[src/rtl/cpu_types_pkg.sv]
// Shared CPU types: machine word, BTB entry layout and 2-bit branch counter encodings.
`default_nettype none

package cpu_types_pkg;

   typedef logic [31:0] word_t;
   typedef logic [1:0]  ctr_t;

   localparam ctr_t STRONG_NT = 2'd0;
   localparam ctr_t WEAK_NT   = 2'd1;
   localparam ctr_t WEAK_T    = 2'd2;
   localparam ctr_t STRONG_T  = 2'd3;

   // Tag is held word-wide, right-justified, so the layout is independent of ENTRIES.
   typedef struct packed {
      logic  valid;
      word_t tag;
      word_t target;
      ctr_t  ctr;
   } btb_entry_t;

endpackage

`default_nettype wire

[src/rtl/btb_sat_ctr.sv]
// Next-state logic of a 2-bit saturating branch-direction counter.
`default_nettype none

module btb_sat_ctr
   import cpu_types_pkg::*;
(
   input  ctr_t i_ctr,
   input  logic i_taken,
   output ctr_t o_ctr
);

   always_comb begin
      o_ctr = i_ctr;
      if (i_taken) begin
         if (i_ctr != STRONG_T) o_ctr = i_ctr + 2'd1;
      end else begin
         if (i_ctr != STRONG_NT) o_ctr = i_ctr - 2'd1;
      end
   end

endmodule

`default_nettype wire

[src/rtl/branch_target_buffer.sv]
// Direct-mapped branch target buffer with 2-bit direction counters.
// Optional statistics counters are enabled by defining BTB_PERF_EN.
`default_nettype none

module branch_target_buffer
   import cpu_types_pkg::*;
#(
   parameter int         ENTRIES  = 16,
   parameter logic [1:0] CTR_INIT = 2'b01
)(
   input  logic        CLK,
   input  logic        nRST,
   input  logic        lookup_en,
   input  logic [31:0] lookup_pc,
   output logic        pred_hit,
   output logic        pred_taken,
   output logic [31:0] pred_target,
   input  logic        upd_valid,
   input  logic [31:0] upd_pc,
   input  logic        upd_taken,
   input  logic [31:0] upd_target,
   input  logic        upd_mispredict
`ifdef BTB_PERF_EN
   ,
   output logic [31:0] perf_hits,
   output logic [31:0] perf_updates,
   output logic [31:0] perf_mispredicts
`endif
);

   localparam int IDX_W  = $clog2(ENTRIES);
   localparam int TAG_SH = IDX_W + 2;

   btb_entry_t r_table [ENTRIES];

   logic [IDX_W-1:0] w_lk_idx;
   word_t            w_lk_tag;
   btb_entry_t       w_lk_entry;

   logic [IDX_W-1:0] w_upd_idx;
   word_t            w_upd_tag;
   btb_entry_t       w_upd_entry;
   logic             w_upd_hit;
   ctr_t             w_upd_ctr_nxt;

   assign w_lk_idx   = lookup_pc[IDX_W+1:2];
   assign w_lk_tag   = lookup_pc >> TAG_SH;
   assign w_lk_entry = r_table[w_lk_idx];

   // Lookup reads the registered table only, so a same-cycle update is not visible yet.
   always_comb begin
      pred_hit    = w_lk_entry.valid && (w_lk_entry.tag == w_lk_tag);
      pred_taken  = pred_hit && w_lk_entry.ctr[1];
      pred_target = pred_hit ? w_lk_entry.target : (lookup_pc + 32'd4);
   end

   assign w_upd_idx   = upd_pc[IDX_W+1:2];
   assign w_upd_tag   = upd_pc >> TAG_SH;
   assign w_upd_entry = r_table[w_upd_idx];
   assign w_upd_hit   = w_upd_entry.valid && (w_upd_entry.tag == w_upd_tag);

   btb_sat_ctr u_sat_ctr (
      .i_ctr   (w_upd_entry.ctr),
      .i_taken (upd_taken),
      .o_ctr   (w_upd_ctr_nxt)
   );

   // Tag and target are left unreset; the valid bit guards them.
   always_ff @(posedge CLK) begin
      if (!nRST) begin
         for (int i = 0; i < ENTRIES; i++) begin
            r_table[i].valid <= 1'b0;
            r_table[i].ctr   <= CTR_INIT;
         end
      end else if (upd_valid) begin
         if (w_upd_hit) begin
            r_table[w_upd_idx].ctr <= w_upd_ctr_nxt;
            if (upd_taken) r_table[w_upd_idx].target <= upd_target;
         end else if (upd_taken) begin
            r_table[w_upd_idx] <= '{valid: 1'b1, tag: w_upd_tag, target: upd_target, ctr: WEAK_T};
         end
      end
   end

`ifdef BTB_PERF_EN
   logic [31:0] r_perf_hits;
   logic [31:0] r_perf_updates;
   logic [31:0] r_perf_mispredicts;

   always_ff @(posedge CLK) begin
      if (!nRST) begin
         r_perf_hits        <= '0;
         r_perf_updates     <= '0;
         r_perf_mispredicts <= '0;
      end else begin
         if (lookup_en && pred_hit && (r_perf_hits != 32'hFFFF_FFFF))
            r_perf_hits <= r_perf_hits + 32'd1;
         if (upd_valid && (r_perf_updates != 32'hFFFF_FFFF))
            r_perf_updates <= r_perf_updates + 32'd1;
         if (upd_valid && upd_mispredict && (r_perf_mispredicts != 32'hFFFF_FFFF))
            r_perf_mispredicts <= r_perf_mispredicts + 32'd1;
      end
   end

   assign perf_hits        = r_perf_hits;
   assign perf_updates     = r_perf_updates;
   assign perf_mispredicts = r_perf_mispredicts;
`else
   logic w_unused_perf;
   assign w_unused_perf = lookup_en ^ upd_mispredict;
`endif

endmodule

`default_nettype wire

[config.mk]
export PLATFORM = asap7
export DESIGN_NAME = branch_target_buffer
export DESIGN_NICKNAME = d
export VERILOG_FILES = /design/src/rtl/cpu_types_pkg.sv /design/src/rtl/btb_sat_ctr.sv /design/src/rtl/branch_target_buffer.sv
export SDC_FILE = /design/constraint.sdc
export NUM_CORES = 1
export LEC_CHECK = 0
export ABC_CLOCK_PERIOD_IN_PS = 630
export BUFFER_PORTS_ARGS = -buffer_cell BUFx4_ASAP7_75t_R
export CORE_ASPECT_RATIO = 1.1
export CORE_MARGIN = 2.5
export CORE_UTILIZATION = 55
export CORNER = TC
export CTS_CLUSTER_DIAMETER = 50
export DETAILED_ROUTE_END_ITERATION = 8
export MAX_ROUTING_LAYER = M5
export PLACE_DENSITY = 0.78
export SYNTH_ARGS = -nofsm -noshare
export SYNTH_HDL_FRONTEND = slang
export SYNTH_SLANG_ARGS = --single-unit
[constraint.sdc]
# times in ps, capacitances in fF
create_clock -name CLK -period 630 [get_ports CLK]
set_input_delay 126 -clock CLK [delete_from_list [all_inputs] [get_ports CLK]]
set_output_delay 126 -clock CLK [all_outputs]
set_load 5 [all_outputs]
==> run metrics, run 1 <==
detailed-router iteration count before antenna repair=6; diode count=0; Final WS setup=-101 ps; Bufs on Longest Clock Path=3; register with the most flip-flops=r_table; Max IR drop VDD=4.11 mV; Power Total=5.64 mW; largest registers=r_table: 976 flops; commonest non-fill, non-tap cell in the layout=AO21x1; minimum clock period=731 ps; syn_nets=6642; max-slew violations=0; clock slew seen by the registers of the worst setup and hold paths=22 ps; H-tree levels=2; Levels on crit path=11; outcome=finished with violations; Die H=44.9 um; share of cells above drive strength 1=28.6%; CP bufs+invs=6; input/output buffers=131; max reg flops=976; first-pass GRT wire length=32.3 mm; count of state elements after synthesis=976; Vias per Instance=8.94; Startpoint Class=primary input; slowest CP cell=OA211x2; DR DRC count=0; Crit. End Element=primary output; Tot GR Track Use=18.1%; Cells after Synth=6540; maximum clock frequency=1.37 GHz; synthesized cell area=798 um^2; P_leak=741 nW; worst skew pair latency=119 ps; IO Pins=136; FF+latch area=285 um^2; Num Clock Sinks=976; Worst Path Required=504 ps; r2r startpoint=r_table[15][41]$_DFFE_PP_; Syn. warnings=1; CTS root buf=BUFx8; area of the multi-input gates=444 um^2; TritonCTS buffer count=53; Routed Wire Length=22.7 mm; Rows=147; final net count=6634; RSZ-0062 raised after global routing=yes; CP Cell Sequence=BUFx16f, BUFx12f, BUFx12f, BUFx6f, BUFx6f, OA211x2, OR3x1, OA21x2, AO21x1, OA21x2, BUFx4; area leader, netlist=DFFHQNx1; fin crit share=116%; CTS tree=built; CP max FO=102; DR WL/cell=3.26 um; total core area=1440 um^2; largest net degree at the start of global routing=108; Final Hold Fails=0; CP Launch Point=lookup_pc[2]; WHS Path Cells=2; via count=62.1k; ANT nets after route=0; RD Place Congestion=0.729; worst reg-to-reg path cell count=12; endpoints failing setup=34; Iteration-0 DRC Markers=1761; skew final=18.4 ps; Worst path top cell family by delay=buffers and inverters; Worst Hold Class=in -> reg; Placed Cells=6823; failing checks=negative setup slack; Synth area leaders=DFFHQNx1 (36%), AO21x1 (11%), OA211x2 (8.1%); Avg Cell Area, Syn=0.122 um^2; Die Area=1860 um^2; final non-filler cell total=6942; Critical Path AT=605 ps; Yosys top cell area share=35.7%; Initial Util=55.5%; fillers=7210; Slew HR=19.5%; Slew @ Worst Pin=258 ps; most frequent cells in the layout=AO21x1 (981), DFFHQNx1 (976), NAND2x1 (637), OA211x2 (552), NOR2x1 (541); Setup CP Type=in -> out; HP Start=upd_target[7]; total gr overflow=0; vias in the first global route=52.5k; Die Wd=41.3 um; Max Cap Viol=0; CP peak stage delay=86 ps; sequential fraction of the synthesis area=35.7%; HPWL after DPL=14.7 mm; pwr/cell area=6610 nW/um^2; area grow syn2layout=7.07%; library cells used by synthesis=45
-- stage by stage --
step,setup TNS (ps),hold slack (ps),util (%),worst slack [ps],area (um^2)
6_report,-2896,47.4,59.4,-101,854
3_3_place_gp,-6958,67.3,57.3,-107,824
4_1_cts,-2670,38.4,59.2,-91.9,851
5_1_grt,-3043,41.8,59.4,-98.5,854
2_1_floorplan,-25.6,65.9,-,-8.54,801
3_5_place_dp,-6905,67.6,57.3,-105,824
-- logic make-up after synthesis --
| kind of cell | synth area share, % |
|---|---|
| adder cells (fa/ha/maj) | 0.0329 |
| XOR/XNOR | 0.885 |
| buffers and inverters | 8.89 |
| AND/OR/NAND/NOR | 21.5 |
| AO/OA/AOI/OAI | 33.0 |
| flip-flops | 35.7 |
-- report_power, final --
| group | total, mW | internal [mW] | switching (mW) |
|---|---|---|---|
| Sequential | 2.75 | 2.41 | 0.333 |
| Combinational | 1.48 | 0.858 | 0.619 |
| Clock | 1.42 | 0.737 | 0.679 |
| Total | 5.64 | 4.01 | 1.63 |
-- timing repair --
item / CTS / global route
setup buffers: 3 / 9
setup endpoints to repair: 34 / 34
hold buffers: 0 / 0
cloned: 4 / 6
pin swaps: 18 / 10
resized for setup: 56 / 36
-- layout make-up --
class / instances / area share (%)
clock buffers: 84 / 2.54
clock inverters: 13 / 0.237
inverters: 486 / 2.53
multi-input cells: 4435 / 52.0
flip-flops and latches: 976 / 33.3
well taps: 368 / 1.26
repair buffers: 580 / 8.14
-- cell usage after synthesis, drive strengths merged --
| cell type | count |
|---|---|
| OA221 | 1 |
| AO22 | 30 |
| MAJ | 2 |
| AOI21 | 442 |
| AND5 | 16 |
| AO33 | 14 |
| AOI22 | 5 |
| AO32 | 36 |
| OR3 | 249 |
| OR4 | 23 |
| NAND2 | 640 |
| OA33 | 10 |
| AOI211 | 31 |
| AO21 | 1175 |
| XNOR2 | 36 |
| OAI22 | 4 |
| AO221 | 6 |
| OA211 | 552 |
| AO211 | 14 |
| OA21 | 102 |
| BUF | 643 |
| AO222 | 1 |
| OA22 | 2 |
| NOR3 | 17 |
| AND4 | 36 |
| OR5 | 12 |
| OAI21 | 62 |
| OA222 | 1 |
| OR2 | 57 |
| AND3 | 101 |
| AND2 | 177 |
| XOR2 | 8 |
| DFFHQN | 976 |
| NAND3 | 28 |
| NOR2 | 543 |
| OA31 | 1 |
| AO31 | 1 |
| INV | 486 |
-- metal layers --
layer | GRT usage, % | vias to the layer above | routed length (um)
M5 | 2.61 | 0 | 703
M7 | - | - | 0
M1 | - | 22408 | -
M3 | 29.9 | 5372 | 11200
M6 | - | 0 | 0
M2 | 31.2 | 33785 | 7100
M4 | 3.51 | 514 | 3650
-- worst paths after layout --
path                         endpoint  slack (ps)
max reg2reg  r_table[9][44]$_DFFE_PP_          94
min           r_table[5][9]$_DFFE_PP_          47
min reg2reg  r_table[1][47]$_DFFE_PP_          67
max                    pred_target[8]        -101
Power figures use the tool's default switching activity.
==> run 2, diff against run 1 <==
--- a/config.mk
+++ b/config.mk
@@ -15,6 +15,7 @@
 export DETAILED_ROUTE_END_ITERATION = 8
 export MAX_ROUTING_LAYER = M5
 export PLACE_DENSITY = 0.78
+export SKIP_CTS_REPAIR_TIMING = 1
 export SYNTH_ARGS = -nofsm -noshare
 export SYNTH_HDL_FRONTEND = slang
 export SYNTH_SLANG_ARGS = --single-unit
==> run metrics, run 2 (synthesis results as in run 1) <==
commonest non-fill, non-tap cell in the layout=AO21x1; H-tree levels=2; IO Pins=136; total gr overflow=0; Worst path top cell family by delay=simple AND/OR/NAND/NOR gates; largest registers=r_table: 976 flops; CP Cell Sequence=BUFx16f, BUFx6f, BUFx12f, OR2x2, OA211x2, AO21x1, OR3x1, AO33x2, AO211x2, OR5x1, OR5x1, OR4x2, AOI21x1, BUFx6f; CP Launch Point=lookup_pc[2]; area grow syn2layout=6.96%; final non-filler cell total=6937; Power Total=5.64 mW; clock slew seen by the registers of the worst setup and hold paths=23 ps; final net count=6629; Setup CP Type=in -> out; total core area=1440 um^2; share of cells above drive strength 1=28.6%; Slew @ Worst Pin=274 ps; Die Wd=41.3 um; pre-CTS setup slack=-105 ps; GR Layer Usage M4=3.50%; Crit. End Element=primary output; minimum clock period=735 ps; ANT nets after route=0; CP bufs+invs=4; fin crit share=117%; maximum clock frequency=1.36 GHz; Worst Hold Class=in -> reg; Routed Wire Length=22.6 mm; Vias per Instance=8.94; Reg2Reg Capture Point=r_table[9][44]$_DFFE_PP_; Iteration-0 DRC Markers=1791; flop2flop setup slack=92 ps; CTS tree=built; detailed-router iteration count before antenna repair=4; Die H=44.9 um; HPWL after DPL=14.7 mm; Fin Hold WS=47.4 ps; max reg flops=976; layer with the highest usage=M2; Final WS setup=-105 ps; CP peak stage delay=61 ps; Worst Hold Path EP=r_table[11][6]$_DFFE_PP_; outcome=finished with violations; diode count=0; Initial Util=55.5%; Max IR drop VDD=4.09 mV; register with the most flip-flops=r_table; endpoints failing setup=34; WHS Path Cells=2; worst reg-to-reg path cell count=12; Rows=147; max-slew violations=0; first-pass GRT wire length=32.1 mm; via count=62.0k; HP Start=upd_target[4]; pwr/cell area=6610 nW/um^2; largest net degree at the start of global routing=108; P_leak=739 nW; Placed Cells=6823; slowest CP cell=OR4x2; RD Place Congestion=0.729; Max Cap Viol=0; Num Clock Sinks=976; input/output buffers=131; CTS root buf=BUFx8; setup tns final=-3124 ps; GRT M3 Usage=29.9%; Bufs on Longest Clock Path=3; vias in the first global route=52.4k; Tot GR Track Use=18.0%; RSZ-0062 raised after global routing=yes; skew final=18.6 ps; TritonCTS buffer count=53; Startpoint Class=primary input; DR DRC count=0; Final Hold Fails=0; M2 GRT Util=31.0%; DR WL/cell=3.26 um; r2r startpoint=r_table[7][40]$_DFFE_PP_; Die Area=1860 um^2; Slew HR=14.3%; Critical Path AT=609 ps; worst skew pair latency=120 ps; most frequent cells in the layout=AO21x1 (981), DFFHQNx1 (976), NAND2x1 (632), OA211x2 (552), NOR2x1 (541); failing checks=negative setup slack; Worst Path Required=504 ps; CP max FO=6
run 2: changes by cell type in the layout (fill, tap and decap cells not counted), sizes merged:
cell / before / now
BUF: 664 / 659
run 2: worst reg2reg max path, stage delays in order (launching register included):
cell and delay [ps]:
DFFHQNx1 65, NAND2x1 21, OA211x2 28, OR3x1 25, AOI211x1 30, OR4x1 43, OR5x1 48, OR5x1 53
OR4x2 56, BUFx6f 31, BUFx24 42, AOI21x1 55, AO21x2 25
run 2: layout make-up:
class	count	area [um^2]
Clock buffer	84	21.7
Clock inverter	13	2.03
Fill cell	7216	585
Inverter	486	21.6
Multi-Input combinational cell	4435	444
Sequential cell	976	285
Tap cell	368	10.7
Timing Repair Buffer	575	67.9
run 2: power breakdown:
group	switching, mW	internal [mW]
clock network	0.679	0.737
registers	0.333	2.41
logic	0.618	0.855
run 2: stage by stage:
stage / utilization (%) / area [um^2]
2_1_floorplan: - / 801
3_3_place_gp: 57.3 / 824
3_5_place_dp: 57.3 / 824
4_1_cts: 58.9 / 848
5_1_grt: 59.3 / 853
6_report: 59.3 / 853
run 2: per-layer routing:
| layer | part of all wire [%] | wire length (um) | vias to the layer above |
|---|---|---|---|
| M3 | 50 | 11300 | 5202 |
| M7 | 0 | 0 | - |
| M5 | 2.9 | 663 | 0 |
| M2 | 31 | 7100 | 33923 |
| M6 | 0 | 0 | 0 |
| M4 | 16 | 3590 | 508 |
| M1 | - | - | 22398 |
run 2: how the worst max path moves through the flow:
stage | endpoint | depth (start not counted)
after floorplan | pred_target[24] | 12
after global placement | pred_target[31] | 14
after detailed placement | pred_target[29] | 13
after CTS | pred_target[29] | 13
after global routing | pred_target[29] | 14
final | pred_target[29] | 14
==> run 3, diff against run 2 <==
--- a/config.mk
+++ b/config.mk
@@ -9,12 +9,12 @@
 export BUFFER_PORTS_ARGS = -buffer_cell BUFx4_ASAP7_75t_R
 export CORE_ASPECT_RATIO = 1.1
 export CORE_MARGIN = 2.5
-export CORE_UTILIZATION = 55
+export CORE_UTILIZATION = 35
 export CORNER = TC
 export CTS_CLUSTER_DIAMETER = 50
 export DETAILED_ROUTE_END_ITERATION = 8
 export MAX_ROUTING_LAYER = M5
-export PLACE_DENSITY = 0.78
+export PLACE_DENSITY = 0.56
 export SKIP_CTS_REPAIR_TIMING = 1
 export SYNTH_ARGS = -nofsm -noshare
 export SYNTH_HDL_FRONTEND = slang
==> run metrics, run 3 (synthesis results as in run 1) <==
RD Place Congestion=0.672; Critical Path AT=667 ps; Crit. End Element=primary output; skew final=19.1 ps; slowest CP cell=OA211x2; first-pass GRT wire length=35.0 mm; M3 wire length=12.4 mm; Max Cap Viol=0; Final WS setup=-163 ps; HPWL after DPL=17.2 mm; fin crit share=126%; final net count=6735; CTS tree=built; setup tns final=-2997 ps; minimum clock period=793 ps; largest registers=r_table: 976 flops; Die Wd=50.5 um; final non-filler cell total=7141; CP bufs+invs=6; H-tree levels=2; Startpoint Class=primary input; maximum clock frequency=1.26 GHz; Worst Hold Class=in -> reg; Vias per Instance=8.74; Tot GR Track Use=13.6%; Slew @ Worst Pin=424 ps; total gr overflow=0; area grow syn2layout=10.4%; largest net degree at the start of global routing=124; pre-CTS setup slack=-105 ps; CP max FO=123; Iteration-0 DRC Markers=1598; pwr/cell area=6980 nW/um^2; Die Area=2780 um^2; commonest non-fill, non-tap cell in the layout=AO21x1; register with the most flip-flops=r_table; Worst Path Required=504 ps; Max IR drop VDD=3.62 mV; input/output buffers=131; worst skew pair latency=108 ps; CP peak stage delay=132 ps; Initial Util=35.3%; Bufs on Longest Clock Path=3; Num Clock Sinks=976; total core area=2260 um^2; DR DRC count=0; Setup CP Type=in -> out; RSZ-0062 raised after global routing=yes; detailed-router iteration count before antenna repair=4; DR WL/cell=3.57 um; outcome=finished with violations; Placed Cells=6997; max-slew violations=119; endpoints failing setup=34; vias in the first global route=51.8k; Slew HR=-32.5%; M4 WL=2.50 mm; CP most frequent cell=BUFx6f; clock slew seen by the registers of the worst setup and hold paths=19 ps; failing checks=max-slew violations, negative setup slack; Final Hold Fails=0; Routed Wire Length=25.5 mm; M2 Wirelength=9.83 mm; most frequent cells in the layout=AO21x1 (981), DFFHQNx1 (976), NAND2x1 (632), OA211x2 (552), NOR2x1 (541); Worst path top cell family by delay=compound AO/OA/AOI/OAI gates; diode count=0; CTS root buf=BUFx16f; ANT nets after route=0; P_leak=780 nW; via count=62.4k; CP Cell Sequence=BUFx16f, BUFx6f, BUFx12f, BUFx3, BUFx6f, OA211x2, OR3x1, AND3x1, AO21x1, OA21x2, BUFx6f; Rows=184; Die H=55.1 um; IO Pins=136; max reg flops=976; share of cells above drive strength 1=29.8%; TritonCTS buffer count=56
==> run 3: layer usage <==
metal  vias to the layer above  part of all wire (%)  track usage (%)
M6                           0                     0                -
M2                       35757                    38             24.3
M3                        3695                    49             21.6
M1                       22615                     -                -
M4                         359                   9.8             2.53
M7                           -                     0                -
M5                           0                   3.1             2.02
==> run 3: worst paths after layout <==
path | slack (ps) | to | depth (start not counted) | start
setup / recovery | -163 | pred_target[31] | 11 | lookup_pc[2]
hold / removal | 61 | r_table[13][30]$_DFFE_PP_ | 2 | upd_target[28]
setup reg to reg | 86 | r_table[10][45]$_DFFE_PP_ | 12 | r_table[11][57]$_DFFE_PP_
hold reg to reg | 67 | r_table[0][44]$_DFFE_PP_ | 2 | r_table[0][44]$_DFFE_PP_
==> run 3: stage by stage <==
step	util, %	hold WS (ps)	cell area [um^2]	total power, mW
global route	39.0	51.2	880	6.29
global placement	36.9	67.4	834	4.26
floorplan	-	65.9	801	4.03
detailed placement	36.9	67.7	834	4.27
CTS	38.5	43.7	870	6.13
finish	39.0	61.3	880	6.14
==> run 3: final cells by class <==
cell class	instances	area, um^2
clock inverters	19	4.23
clock buffers	86	31.7
well taps	461	13.4
fillers	10778	1380
flip-flops and latches	976	285
multi-input cells	4435	445
inverters	486	21.6
repair buffers	677	80.1
repair inverters	1	0.117
==> run 3: power breakdown <==
group          leakage, nW  switching (mW)  total (mW)  internal (mW)
combinational          506           0.630        1.50          0.866
sequential             220           0.330        2.75           2.42
clock                 54.7           0.746        1.90           1.15
